[config.mk]
export PLATFORM = asap7
export DESIGN_NAME = nark_pipeline_control
export DESIGN_NICKNAME = d
export VERILOG_FILES = /design/src/rtl/nark_pipeline_control.sv
export SDC_FILE = /design/constraint.sdc
export NUM_CORES = 1
export LEC_CHECK = 0
export BUFFER_PORTS_ARGS = -buffer_cell BUFx3_ASAP7_75t_R
export CELL_PAD_IN_SITES_DETAIL_PLACEMENT = 1
export CELL_PAD_IN_SITES_GLOBAL_PLACEMENT = 1
export CORE_ASPECT_RATIO = 0.75
export CORE_MARGIN = 2
export CORE_UTILIZATION = 43
export CORNER = WC
export DETAILED_ROUTE_END_ITERATION = 6
export HOLD_SLACK_MARGIN = 5.0
export PLACE_DENSITY_LB_ADDON = 0.1
export SYNTH_ARGS = -nofsm -noshare
export SYNTH_HDL_FRONTEND = slang
export SYNTH_SLANG_ARGS = --single-unit
[constraint.sdc]
# times in ps, capacitances in fF
create_clock -name CLK -period 1307 [get_ports CLK]
set_input_delay 196.05 -clock CLK [delete_from_list [all_inputs] [get_ports CLK]]
set_output_delay 196.05 -clock CLK [all_outputs]
set_load 10 [all_outputs]
[src/rtl/nark_pipeline_control.sv]
// nark_pipeline_control: stage-aligned control for the NARK pipeline.
// Decodes the instruction in D, carries its controls through E/M/W, and
// evaluates conditional execution in E against the flag register. After a
// taken PC write it annuls the younger wrong-path instructions.
module nark_pipeline_control #(
  parameter int BITS   = 24,
  parameter int SQUASH = 3
) (
  input  logic            CLK,
  input  logic            RST,
  input  logic [BITS-1:0] Instr,
  input  logic [3:0]      ALUFlags,
  output logic            ImmSrc,
  output logic            ALUSrc,
  output logic [1:0]      ALUControl,
  output logic            MemWrite,
  output logic            RegWrite,
  output logic            MentoReg,
  output logic            PCSrc
);

  localparam int CW = (SQUASH > 1) ? $clog2(SQUASH) : 1;

  typedef enum logic [1:0] {
    OP_DP  = 2'b00,
    OP_MEM = 2'b01,
    OP_BR  = 2'b10,
    OP_NOP = 2'b11
  } op_e;

  typedef enum logic [3:0] {
    COND_EQ = 4'b0000, COND_NE = 4'b0001, COND_CS = 4'b0010, COND_CC = 4'b0011,
    COND_MI = 4'b0100, COND_PL = 4'b0101, COND_VS = 4'b0110, COND_VC = 4'b0111,
    COND_HI = 4'b1000, COND_LS = 4'b1001, COND_GE = 4'b1010, COND_LT = 4'b1011,
    COND_GT = 4'b1100, COND_LE = 4'b1101, COND_AL = 4'b1110, COND_NV = 4'b1111
  } cond_e;

  typedef struct packed {
    logic       valid;
    cond_e      cond;
    logic       alusrc;
    logic [1:0] aluctl;
    logic       flagw;
    logic       regw;
    logic       memw;
    logic       memtoreg;
    logic       pcw;
  } de_t;

  typedef struct packed {
    logic regw;
    logic memw;
    logic memtoreg;
    logic pcw;
  } em_t;

  typedef struct packed {
    logic regw;
    logic memtoreg;
    logic pcw;
  } mw_t;

  op_e        op;
  cond_e      cond;
  logic       i_l;
  logic       s_bit;
  logic [1:0] cmd;
  logic [3:0] rd;
  logic       dec_alusrc;
  logic [1:0] dec_aluctl;
  logic       dec_flagw;
  logic       dec_regw;
  logic       dec_memw;
  logic       dec_memtoreg;
  logic       dec_pcw;

  de_t           de_q, de_d;
  em_t           em_q, em_d;
  mw_t           mw_q, mw_d;
  logic [3:0]    f_q, f_d;
  logic [CW-1:0] sq_cnt_q, sq_cnt_d;
  logic          cond_true;
  logic          cond_ex;
  logic          take;

  // Low instruction bits carry operands for the datapath, not control.
  logic instr_unused;
  assign instr_unused = ^Instr[BITS-15:0];

  // Decode the instruction currently in D.
  always_comb begin
    cond         = cond_e'(Instr[BITS-1:BITS-4]);
    op           = op_e'(Instr[BITS-5:BITS-6]);
    i_l          = Instr[BITS-7];
    cmd          = Instr[BITS-8:BITS-9];
    s_bit        = Instr[BITS-10];
    rd           = Instr[BITS-11:BITS-14];
    dec_alusrc   = 1'b0;
    dec_aluctl   = 2'b00;
    dec_flagw    = 1'b0;
    dec_regw     = 1'b0;
    dec_memw     = 1'b0;
    dec_memtoreg = 1'b0;
    dec_pcw      = 1'b0;
    unique case (op)
      OP_DP: begin
        dec_alusrc = i_l;
        dec_aluctl = cmd;
        dec_regw   = 1'b1;
        dec_flagw  = s_bit;
        dec_pcw    = (rd == 4'hF);
      end
      OP_MEM: begin
        dec_alusrc   = 1'b1;
        dec_regw     = i_l;
        dec_memw     = ~i_l;
        dec_memtoreg = i_l;
        dec_pcw      = i_l & (rd == 4'hF);
      end
      OP_BR: begin
        dec_alusrc = 1'b1;
        dec_pcw    = 1'b1;
      end
      default: ;
    endcase
    ImmSrc = (op == OP_BR);
  end

  // Evaluate the condition in E, gate writes, update flags and the squash window.
  always_comb begin
    unique case (de_q.cond)
      COND_EQ: cond_true = f_q[2];
      COND_NE: cond_true = ~f_q[2];
      COND_CS: cond_true = f_q[1];
      COND_CC: cond_true = ~f_q[1];
      COND_MI: cond_true = f_q[3];
      COND_PL: cond_true = ~f_q[3];
      COND_VS: cond_true = f_q[0];
      COND_VC: cond_true = ~f_q[0];
      COND_HI: cond_true = f_q[1] & ~f_q[2];
      COND_LS: cond_true = ~f_q[1] | f_q[2];
      COND_GE: cond_true = (f_q[3] == f_q[0]);
      COND_LT: cond_true = (f_q[3] != f_q[0]);
      COND_GT: cond_true = ~f_q[2] & (f_q[3] == f_q[0]);
      COND_LE: cond_true = f_q[2] | (f_q[3] != f_q[0]);
      COND_AL: cond_true = 1'b1;
      default: cond_true = 1'b0;
    endcase
    cond_ex = de_q.valid & cond_true;
    take    = cond_ex & de_q.pcw;

    f_d = (cond_ex & de_q.flagw) ? ALUFlags : f_q;

    em_d.regw     = de_q.regw & cond_ex;
    em_d.memw     = de_q.memw & cond_ex;
    em_d.memtoreg = de_q.memtoreg;
    em_d.pcw      = de_q.pcw & cond_ex;

    mw_d.regw     = em_q.regw;
    mw_d.memtoreg = em_q.memtoreg;
    mw_d.pcw      = em_q.pcw;

    // The instruction in D during the taken cycle is dropped directly; the
    // counter then covers the remaining SQUASH-1 slots.
    sq_cnt_d = sq_cnt_q;
    if (take) begin
      sq_cnt_d = CW'(SQUASH - 1);
    end else if (sq_cnt_q != '0) begin
      sq_cnt_d = sq_cnt_q - CW'(1);
    end

    de_d.valid    = ~take & (sq_cnt_q == '0);
    de_d.cond     = cond;
    de_d.alusrc   = dec_alusrc;
    de_d.aluctl   = dec_aluctl;
    de_d.flagw    = dec_flagw;
    de_d.regw     = dec_regw;
    de_d.memw     = dec_memw;
    de_d.memtoreg = dec_memtoreg;
    de_d.pcw      = dec_pcw;
  end

  // Pipeline registers, flag register and squash counter.
  always_ff @(posedge CLK or posedge RST) begin
    if (RST) begin
      de_q     <= '0;
      em_q     <= '0;
      mw_q     <= '0;
      f_q      <= '0;
      sq_cnt_q <= '0;
    end else begin
      de_q     <= de_d;
      em_q     <= em_d;
      mw_q     <= mw_d;
      f_q      <= f_d;
      sq_cnt_q <= sq_cnt_d;
    end
  end

  assign ALUSrc     = de_q.alusrc;
  assign ALUControl = de_q.aluctl;
  assign MemWrite   = em_q.memw;
  assign RegWrite   = mw_q.regw;
  assign MentoReg   = mw_q.memtoreg;
  assign PCSrc      = mw_q.pcw;

endmodule

### After elaboration in Yosys (flattened, before gate mapping)

Index checks and enable logic that the tools add are counted.

* bits of input ports: 30
* logic and storage cells: 71
* bits in registers: 26
* output and inout bits: 8

* multiplexer cells: 10
* equality and inequality tests: 19
* reduce and logical (&&, ||, !) cells: 6
* add/subtract/negate cells: 1
* bitwise gates (word level): 17

Operator list (number)
* equality test 4 bit, second input constant: 8
* equality test 4 x 3 -> 1 bit, second input constant: 4
* case mux 1 bit (15 select lines): 1
* bitwise AND 1 bit: 9
* equality test 4 x 2 -> 1 bit, second input constant: 2
* 2-to-1 mux 2 bit: 3
* inverter 1 bit: 6
* equality test 4 x 1 -> 1 bit, second input constant: 1
* logical NOT 2 bit: 2
* logical NOT 4 bit: 1
* case mux 1 bit (2 select lines): 2
* nonzero test 2 bit: 2
* 2-to-1 mux 1 bit: 3
* case mux 1 bit (3 select lines): 1
* equality test 2 x 1 -> 1 bit, second input constant: 1
* equality test 2 bit, second input constant: 1
* bitwise OR 1 bit: 2
* OR reduction 2 bit: 1
* subtractor 2 x 1 -> 2 bit, second input constant: 1
* equality test 1 bit: 1
* != test 1 bit: 1

### Longest topological paths before layout

Gate-level depths: netlist of run 1.

* word-level depth: 7
* gate-level depth with buffers: 7
* depth with buffers taken out: 6

### Least setup slack after synthesis of run 1

OpenSTA, ideal clock, no wires.

* kind: in2out
* start point: input Instr[18]
* end point: output ImmSrc
* path buffers: 0
* data arrival time: 275.4 ps
* path slack: 835.6 ps
* data required time: 1111.0 ps
* stages on the path: 2
* cells stage by stage: INVx1 > AND2x2

* cells in the longest elaborated chain, start to end: 1

Ends and longest elaborated chain
* start: declaration: RTL line 11 `input logic [BITS-1:0] Instr,`
* equality test 2 bit: RTL line 126 `ImmSrc = (op == OP_BR);`
* end: declaration: RTL line 13 `output logic ImmSrc,`

No other way between the ends.

### Worst setup path after layout of run 1

Ends and elaborated chain as after synthesis.

==> results.sh, run 1 <==
export IMPL_outcome="finished, final reports clean"
export IMPL_yosysMostFrequentCell="DFFASRHQNx1"
export IMPL_cts_resized_gates=0
export IMPL_netlist_area_sq_um=15.95
export IMPL_ant_nets=0
export IMPL_timing_setup_tns_ps=0
export IMPL_path_max_fanout=5
export IMPL_post_cts_setup_buffer_count=0
export IMPL_maxCapViolations=0
export IMPL_layout_drive_gt1_share_pct=29.68
export IMPL_wl_um=299
export IMPL_die_w_um=11.03
export IMPL_worst_path_buf_inv=3
export IMPL_drt_first_pass_iters=2
export IMPL_dp_hpwl_um=250.5
export IMPL_grt_usage_pct=3.688
export IMPL_min_period_ps=527.8
export IMPL_synth_seq_area_share_pct=61.79
export IMPL_crit_arrival_ps=332
export IMPL_vias=1008
export IMPL_grt_pass1_vias=1000
export IMPL_io_buffers=27
export IMPL_cts_root_buf="BUFx2"
export IMPL_clock_path_buffers=2
export IMPL_setup_viol=0
export IMPL_grt_max_degree=27
export IMPL_worst_pin_slew_ps=172.9
export IMPL_yosys_top_cells_area="DFFASRHQNx1 (62%), INVx1 (6.6%), AND2x2 (4.9%), AO21x1 (4.9%), AND3x1 (4.4%)"
export IMPL_synthXorXnorAreaFrac_pct=1.097
export IMPL_path_cells="BUFx3 -> INVx1 -> AND2x2 -> BUFx3"
export IMPL_design_core_area_sq_um=33.85
export IMPL_power_uw=44.61
export IMPL_power_density_nw_per_um2=2178
export IMPL_synthCells=102
export IMPL_slew_headroom_pct=45.98
export IMPL_clk_pin_slew_worst_paths_ps=62
export IMPL_rsz0062_at_grt="false"
export IMPL_start_util_pct=47.12
export IMPL_io_pins=38
export IMPL_cts_hold_buffers=0
export IMPL_slew_violations=0
export IMPL_cts_sinks=26
export IMPL_fillers=255
export IMPL_finalCritPeriodShare_pct=40.38
export IMPL_synth_comb_area_leader="simple AND/OR/NAND/NOR gates"
export IMPL_dr_wl_m4_um=35
export IMPL_power_leakage_uw=0.1790
export IMPL_die_area_sq_um=102.3
export IMPL_die_y_um=9.274
export IMPL_synthSimpleGateAreaFrac_pct=17.28
export IMPL_synth_seq_cells=26
export IMPL_cts_buffers=3
export IMPL_synth_top_area_share_pct=61.79
export IMPL_vias_per_cell=5.277
export IMPL_drt_iter0_markers=34
export IMPL_ir_drop_v=0.0007113
export IMPL_wl_m2_um=106
export IMPL_cp_top_family="buffers and inverters"
export IMPL_yosysTopAreaCell="DFFASRHQNx1"
export IMPL_overflow=0
export IMPL_critPathLaunchType="input port"
export IMPL_cpPeakStageDelay_ps=46
export IMPL_synth_cell_type_count=21
export IMPL_htreeDepth=1
export IMPL_cp_common_cell="BUFx3"
export IMPL_finalHoldViolCount=0
export IMPL_synth_fa_ha_area_share_pct=0
export IMPL_synth_flop_cell="DFFASRHQNx1"
export IMPL_drc=0
export IMPL_fin_worst_skew_ps=8.205
export IMPL_cpMaxStageDelayCell="BUFx3"
export IMPL_worst_setup_path_end_kind="output port"
export IMPL_areaGrowthSynthToFinish_pct=28.42
export IMPL_antenna_cells=0
export IMPL_clkLatencyLatePin_ps=74
export IMPL_gp_congestion=0.4969
export IMPL_ys_top_cells_by_count="DFFASRHQNx1 (26), INVx1 (24), AND2x2 (9), AO21x1 (9), AND3x1 (8)"
export IMPL_layout_nets=186
export IMPL_yosys_warnings=1
export IMPL_cp_required_ps=1111
export IMPL_synth_compound_area_share_pct=10.24
export IMPL_fmax_mhz=1895
export IMPL_rows=18
export IMPL_syn_area_per_cell_sq_um=0.1564
export IMPL_cts_tree="done"
export IMPL_hold_path_class="reg2reg"
export IMPL_ys_async_sr_fraction_pct=100.0
export IMPL_wl_m3_um=142
export IMPL_grt_pass1_wl_um=482
export IMPL_critPathKind="in2out"
export IMPL_post_drt_wl_per_cell_um=1.565
-- cell type report --
class | count | area, sq um | area share [%]
clock buffer | 4 | 0.3937 | 1.922
inverter | 24 | 1.050 | 5.125
multi-input combinational | 47 | 4.564 | 22.28
sequential | 26 | 9.856 | 48.11
tap | 36 | 1.050 | 5.125
tie | 26 | 1.137 | 5.552
timing repair buffer | 28 | 2.435 | 11.89
-- layer usage --
| layer | GRT usage, % | vias to the layer above | part of all wire (%) |
|---|---|---|---|
| M5 | 1.321 | 0 | 5.0 |
| M4 | 2.687 | 20 | 12 |
| M6 | 0 | 0 | 0 |
| M7 | 0 | - | 0 |
| M3 | 6.980 | 56 | 47 |
| M1 | - | 394 | - |
| M2 | 7.205 | 538 | 35 |
-- kinds of logic (layout without fill, tap and decap cells) --
| family | count (synthesis) | in the layout |
|---|---|---|
| and+or+nand+nor | 30 | 30 |
| DFF | 26 | 26 |
| xor gates and xnor gates | 1 | 1 |
| other | 1 | 26 |
| AOI/OAI and AO/OA | 16 | 16 |
| buffers and inverters | 28 | 56 |
-- where the power goes --
| group | leakage [uW] | switching (uW) | internal (uW) |
|---|---|---|---|
| Combinational | 0.116 | 7.77 | 7.30 |
| Sequential | 0.0566 | 2.41 | 18.0 |
| Clock | 0.00613 | 5.13 | 3.87 |
| Total | 0.179 | 15.3 | 29.1 |
-- sequential cells by signal (all words and copies together) (netlist names) --
signal and cells:
ALUControl 2, ALUSrc 1, MemWrite 1, MentoReg 1, PCSrc 1, RegWrite 1
de_q 10, em_q 3, f_q 4, sq_cnt_q 2
-- worst register-to-register path: cells and delay by family, from the launching register on --
family,cells,stage delay (ps)
flops,1,124
xor+xnor,1,46
simple gates,4,218
compound gates,1,58
-- cell usage in the layout, fill, tap and decap left out, drive strengths merged --
cell type	count
BUF	32
DFFASRHQN	26
TIEHI	26
INV	24
AO21	9
AND2	9
AND3	8
NOR2	4
OR3	4
AND4	2
OA211	2
OA21	2
XNOR2	1
OR4	1
AOI22	1
AOI21	1
NAND3	1
NAND2	1
OAI22	1
-- metrics by stage --
step,cell area (sq um),hold slack (ps),util [%],worst slack (ps),std cells
floorplan,17.04,67.23,-,835.6,127
global placement,20.09,67.51,59.35,782.3,187
detailed placement,20.09,68.67,59.35,779.1,187
CTS,20.48,62.91,60.51,778.3,191
global route,20.48,59.43,60.51,773.7,191
finish,20.48,60.19,60.51,779.2,191
-- final timing paths --
| check | start | end | slack, ps | cells past startpoint |
|---|---|---|---|---|
| hold reg to reg | de_q[1] | em_q[1] | 60 | 1 |
| min in group asynchronous | RST | f_q[1] | 173 | 3 |
| setup reg to reg | f_q[3] | sq_cnt_q[0] | 859 | 6 |
| max in group asynchronous | RST | f_q[2] | 1085 | 3 |
| setup / recovery | Instr[18] | ImmSrc | 779 | 4 |
| hold / removal | de_q[1] | em_q[1] | 60 | 1 |
No activity file was read; power rests on OpenSTA's default activity.
==> run 2, diff against run 1 <==
--- a/config.mk
+++ b/config.mk
@@ -5,12 +5,13 @@
 export SDC_FILE = /design/constraint.sdc
 export NUM_CORES = 1
 export LEC_CHECK = 0
+export ABC_AREA = 1
 export BUFFER_PORTS_ARGS = -buffer_cell BUFx3_ASAP7_75t_R
 export CELL_PAD_IN_SITES_DETAIL_PLACEMENT = 1
 export CELL_PAD_IN_SITES_GLOBAL_PLACEMENT = 1
 export CORE_ASPECT_RATIO = 0.75
 export CORE_MARGIN = 2
-export CORE_UTILIZATION = 43
+export CORE_UTILIZATION = 42
 export CORNER = WC
 export DETAILED_ROUTE_END_ITERATION = 6
 export HOLD_SLACK_MARGIN = 5.0
==> constraint.sdc (replaced) <==
# times in ps, capacitances in fF
create_clock -name CLK -period 550 [get_ports CLK]
set_input_delay 82.5 -clock CLK [delete_from_list [all_inputs] [get_ports CLK]]
set_output_delay 82.5 -clock CLK [all_outputs]
set_load 10 [all_outputs]
==> run 2 against run 1 <==
Compared with the run above:
- synthesized cell count increased by 27%
- flip-flop and latch count unchanged
- power increased to 2.8 times the previous value
- register-to-register slack got worse by 790 ps
- via count increased by 16%
- global-route usage about the same
- final area increased by 18%
- first-iteration DRC count increased by 29%
==> results.sh, run 2 <==
export IMPL_reg_top3="de_q: 10 flops, f_q: 4 flops, em_q: 3 flops"
export IMPL_cts_resized_gates=0
export IMPL_yosys_top_cells_area="DFFASRHQNx1 (51%), OAI21x1 (7.8%), NOR2x1 (7.2%), INVx1 (6.1%), NAND2x1 (5.4%)"
export IMPL_fmax_mhz=2076
export IMPL_min_period_ps=481.6
export IMPL_vias_per_cell=5.127
export IMPL_cts_hold_buffers=4
export IMPL_synthCells=130
export IMPL_critPathLaunchType="flop"
export IMPL_final_cell_mix="INVx1 (27), BUFx3 (27), DFFASRHQNx1 (26), TIEHIx1 (26), NOR2x1 (16)"
export IMPL_power_uw=125.1
export IMPL_cpMaxStageDelayCell="DFFASRHQNx1"
export IMPL_rows=21
export IMPL_path_max_fanout=9
export IMPL_cts_sinks=26
export IMPL_clk_pin_slew_worst_paths_ps=62
export IMPL_post_drt_wl_per_cell_um=1.456
export IMPL_power_leakage_uw=0.2023
export IMPL_cpPeakStageDelay_ps=161
export IMPL_power_density_nw_per_um2=5181
export IMPL_pre_cts_slack_ps=75.50
export IMPL_netlist_area_sq_um=19.33
export IMPL_ir_drop_v=0.001600
export IMPL_fin_util_pct=54.76
export IMPL_grt_usage_pct=3.738
export IMPL_cts_buffers=3
export IMPL_path_cells="INVx5 -> AOI21x1 -> NOR2x1 -> OAI21x1 -> NAND2x1 -> NOR2x1 -> OAI21x1 -> OAI21x1 -> NOR2x1"
export IMPL_design_core_area_sq_um=44.09
export IMPL_worst_setup_path_end_kind="flop"
export IMPL_areaGrowthSynthToFinish_pct=24.89
export IMPL_drc=0
export IMPL_cts_root_buf="BUFx2"
export IMPL_clock_path_buffers=2
export IMPL_io_buffers=27
export IMPL_timing_setup_tns_ps=0
export IMPL_critPathKind="reg2reg"
export IMPL_syn_area_per_cell_sq_um=0.1487
export IMPL_vias=1169
export IMPL_crit_arrival_ps=527
export IMPL_maxCapViolations=0
export IMPL_ant_nets=0
export IMPL_cp_required_ps=595
export IMPL_ys_async_sr_fraction_pct=100.0
export IMPL_slew_violations=0
export IMPL_rsz0062_at_grt="false"
export IMPL_synth_cell_type_count=23
export IMPL_setup_viol=0
export IMPL_dp_hpwl_um=289.6
export IMPL_ys_top_cells_by_count="INVx1 (27), DFFASRHQNx1 (26), NOR2x1 (16), OAI21x1 (13), NAND2x1 (12)"
export IMPL_yosysMostFrequentCell="INVx1"
export IMPL_outcome="finished, final reports clean"
export IMPL_yosysTopAreaCell="DFFASRHQNx1"
export IMPL_fin_worst_skew_ps=7.312
export IMPL_cts_tree="done"
export IMPL_worst_pin_slew_ps=212.1
export IMPL_finalCritPeriodShare_pct=87.56
export IMPL_overflow=0
export IMPL_clkLatencyLatePin_ps=73
export IMPL_grt_pass1_vias=1255
export IMPL_layout_nets=217
export IMPL_layout_drive_gt1_share_pct=24.73
export IMPL_synth_seq_cells=26
export IMPL_gp_congestion=0.4980
export IMPL_largest_reg_flops=10
export IMPL_slew_headroom_pct=33.71
export IMPL_hold_path_class="in2reg"
export IMPL_die_y_um=9.876
export IMPL_wl_um=332
export IMPL_yosys_warnings=1
export IMPL_synth_top_area_share_pct=50.98
export IMPL_start_util_pct=43.85
export IMPL_synth_flop_cell="DFFASRHQNx1"
export IMPL_drt_iter0_markers=44
export IMPL_grt_pass1_wl_um=573
export IMPL_largest_register="de_q"
export IMPL_drt_first_pass_iters=3
export IMPL_grt_max_degree=18
export IMPL_htreeDepth=1
export IMPL_die_area_sq_um=116.9
export IMPL_synth_seq_area_share_pct=50.98
export IMPL_post_cts_setup_buffer_count=0
export IMPL_finalHoldViolCount=0
export IMPL_antenna_cells=0
export IMPL_io_pins=38
export IMPL_setup_ws_ps=68.42
export IMPL_die_w_um=11.83
## run 2: changes by cell type in the layout (fill, tap and decap cells not counted), moves of 4 or more
cell / previous run / this run
BUFx2: 4 / 9
AO21x1: 9 / 2
NOR2x1: 4 / 16
OAI21x1: 0 / 13
AND2x2: 9 / 0
AOI21x1: 1 / 5
NAND2x1: 1 / 12
NAND3x1: 1 / 5
## run 2: layer usage
metal / wire, um / share of wire [%] / GRT usage [%] / up-vias
M1: - / - / - / 473
M2: 135 / 41 / 7.910 / 639
M3: 147 / 44 / 6.873 / 45
M4: 40 / 12 / 2.586 / 12
M5: 9 / 2.7 / 1.053 / 0
M6: 0 / 0 / 0 / 0
M7: 0 / 0 / 0 / -
## run 2: cells by family after synthesis
family	count (synthesis)	synth area share (%)
xor gates and xnor gates	3	2.564
AOI/OAI and AO/OA	22	13.12
buffers and inverters	36	11.31
and+or+nand+nor	42	21.79
other	1	0.2262
DFF	26	50.98
## run 2: metrics by stage
| stage | hold WS, ps | instances | instance area [sq um] |
|---|---|---|---|
| after detailed placement | 68.39 | 220 | 23.46 |
| after CTS | 15.73 | 228 | 24.14 |
| after floorplan | 63.64 | 155 | 20.43 |
| final | 18.37 | 228 | 24.14 |
| after global routing | 12.40 | 228 | 24.14 |
| after global placement | 67.65 | 220 | 23.46 |
## run 2: critical path, delay by kind of cell, from the launching register on
kind,cells,cell delay [ps]
simple gates,4,94
compound gates,4,163
flops,1,161
buf+inv,1,33
## run 2: worst paths after layout
path	start	endpoint	slack, ps	cells after the start
max in group asynchronous	RST	de_q[9]	362	3
min	Instr[14]	de_q[4]	18	2
max reg2reg	de_q[10]	sq_cnt_q[0]	68	9
min reg2reg	de_q[1]	em_q[1]	61	1
max	de_q[10]	sq_cnt_q[0]	68	9
min in group asynchronous	RST	ALUControl[0]	49	2
## run 2: cell type report
cell class / instances / area (sq um)
Fill cell: 332 / 19.95
Sequential cell: 26 / 9.856
Multi-Input combinational cell: 67 / 7.246
Timing Repair Buffer: 33 / 2.799
Inverter: 30 / 1.487
Tap cell: 42 / 1.225
Tie cell: 26 / 1.137
Clock buffer: 4 / 0.3937
## run 2: power by group
group	total (uW)	internal, uW	switching (uW)	leakage [uW]
clock network	21.3	9.20	12.0	0.00613
registers	50.5	42.5	7.93	0.0568
logic	53.3	20.8	32.4	0.139
==> run 3, diff against run 2 <==
==> constraint.sdc (replaced) <==
# times in ps, capacitances in fF
create_clock -name CLK -period 500 [get_ports CLK]
set_input_delay 75 -clock CLK [delete_from_list [all_inputs] [get_ports CLK]]
set_output_delay 75 -clock CLK [all_outputs]
set_load 10 [all_outputs]
==> run 3 against run 2 <==
Compared with the run above:
- combinational power grew 12%
- worst setup slack lost 15 ps
- flip-flop and latch count is the same
- clock-buffer cell count is the same
- core utilization grew 0.86 points
- sequential power grew 9.1%
- clock power grew 11%
- first-iteration DRC count shrank 36%
- critical path type unchanged
- critical endpoint is now sq_cnt_q[1]
==> results.sh, run 3 (same netlist as run 2, synthesis figures left out) <==
export IMPL_post_cts_setup_buffer_count=0
export IMPL_htreeDepth=1
export IMPL_critPathKind="reg2reg"
export IMPL_dr_wl_m4_um=43
export IMPL_worst_pin_slew_ps=119.7
export IMPL_ir_drop_v=0.001922
export IMPL_clkLatencyLatePin_ps=73
export IMPL_cts_tree="done"
export IMPL_rows=21
export IMPL_clk_pin_slew_worst_paths_ps=63
export IMPL_final_cell_mix="BUFx3 (28), INVx1 (27), DFFASRHQNx1 (26), TIEHIx1 (26), NOR2x1 (16)"
export IMPL_antenna_cells=0
export IMPL_grt_pass1_wl_um=577
export IMPL_r2r_cells=10
export IMPL_rsz0062_at_grt="false"
export IMPL_grt_pass1_vias=1208
export IMPL_die_w_um=11.83
export IMPL_finalHoldViolCount=0
export IMPL_cts_buffers=3
export IMPL_cp_required_ps=541
export IMPL_clock_path_buffers=2
export IMPL_crit_arrival_ps=488
export IMPL_min_period_ps=446.8
export IMPL_wl_m2_um=125
export IMPL_slew_violations=0
export IMPL_reg2reg_to="sq_cnt_q[1]"
export IMPL_vias=1147
export IMPL_die_area_sq_um=116.9
export IMPL_start_util_pct=43.85
export IMPL_worst_setup_path_end_kind="flop"
export IMPL_path_max_fanout=8
export IMPL_fin_area_sq_um=24.52
export IMPL_grt_usage_pct=3.815
export IMPL_die_y_um=9.876
export IMPL_reg_top3="de_q: 10 flops, f_q: 4 flops, em_q: 3 flops"
export IMPL_worstReg2RegStart="de_q[9]"
export IMPL_areaGrowthSynthToFinish_pct=26.85
export IMPL_maxCapViolations=0
export IMPL_post_drt_wl_per_cell_um=1.438
export IMPL_critPathLaunchType="flop"
export IMPL_setup_viol=0
export IMPL_layout_drive_gt1_share_pct=26.70
export IMPL_drt_iter0_markers=28
export IMPL_wl_um=335
export IMPL_timing_setup_tns_ps=0
export IMPL_layout_nets=222
export IMPL_cts_sinks=26
export IMPL_ant_nets=0
export IMPL_overflow=0
export IMPL_design_core_area_sq_um=44.09
export IMPL_io_pins=38
export IMPL_finalCritPeriodShare_pct=89.37
export IMPL_place_area_sq_um=23.62
export IMPL_power_density_nw_per_um2=5643
export IMPL_final_common_cell="BUFx3"
export IMPL_dp_hpwl_um=293.8
export IMPL_drc=0
export IMPL_vias_per_cell=4.923
export IMPL_power_leakage_uw=0.2075
export IMPL_r2r_slack_ps=53
export IMPL_cts_root_buf="BUFx2"
export IMPL_largest_reg_flops=10
export IMPL_gp_congestion=0.5082
export IMPL_largest_register="de_q"
export IMPL_fmax_mhz=2238
export IMPL_wl_m3_um=155
export IMPL_drt_first_pass_iters=2
export IMPL_grt_max_degree=19
export IMPL_top_layer_used="M5"
export IMPL_outcome="finished, final reports clean"
export IMPL_hold_path_class="in2async"
export IMPL_fin_worst_skew_ps=7.033
export IMPL_slew_headroom_pct=62.60
export IMPL_io_buffers=27
[run 3: through the flow]
step | cells | hold slack [ps] | power, uW | utilization, % | setup WS (ps)
after global routing | 233 | 6.234 | 144.6 | 55.62 | 33.99
after floorplan | 155 | 56.14 | 106.0 | - | 82.69
final | 233 | 13.36 | 138.4 | 55.62 | 53.17
after detailed placement | 222 | 68.67 | 116.1 | 53.57 | 59.06
after global placement | 222 | 67.24 | 115.2 | 53.57 | 64.78
after CTS | 230 | 8.592 | 139.4 | 55.13 | 49.54
[run 3: power by group]
group          total (uW)  switching (uW)  internal [uW]
combinational        59.7            35.8           23.7
clock                23.6            13.4           10.1
sequential           55.1            8.30           46.8
total                 138            57.6           80.6
[run 3: layer usage]
layer,up-vias,track usage [%]
M7,-,0
M6,0,0
M5,0,1.229
M4,10,3.000
M3,42,7.212
M2,612,7.380
M1,483,-
[run 3: area by class of cell]
cell class / count / area, sq um
inverter: 30 / 1.487
clock buffer: 4 / 0.3937
fill: 319 / 19.57
sequential: 26 / 9.856
tie: 26 / 1.137
timing repair buffer: 38 / 3.178
tap: 42 / 1.225
multi-input combinational: 67 / 7.246
[run 3: worst max path at each step]
stage	slack (ps)	endpoint	cells after the start	from
2_1_floorplan	83	de_q[12]	9	f_q[2]
5_1_grt	34	sq_cnt_q[1]	10	de_q[9]
4_1_cts	50	sq_cnt_q[1]	10	de_q[9]
6_report	53	sq_cnt_q[1]	10	de_q[9]
3_3_place_gp	65	sq_cnt_q[1]	10	de_q[9]
3_5_place_dp	59	sq_cnt_q[1]	10	de_q[9]
[run 3: critical path, cell delays in order (launching register included)]
cell	delay (ps)
DFFASRHQNx1	95
BUFx3	58
INVx8	21
NOR2x1	18
OAI21x1	18
NAND2x1	38
NOR2x2	25
NOR2x1	22
OAI21x1	38
BUFx2	55
OAI22x1	23
[run 3: timing repair]
item | in CTS | in global routing
endpoints found under the hold margin | 4 | 3
gates resized for setup | 0 | 0
hold buffers | 4 | 3
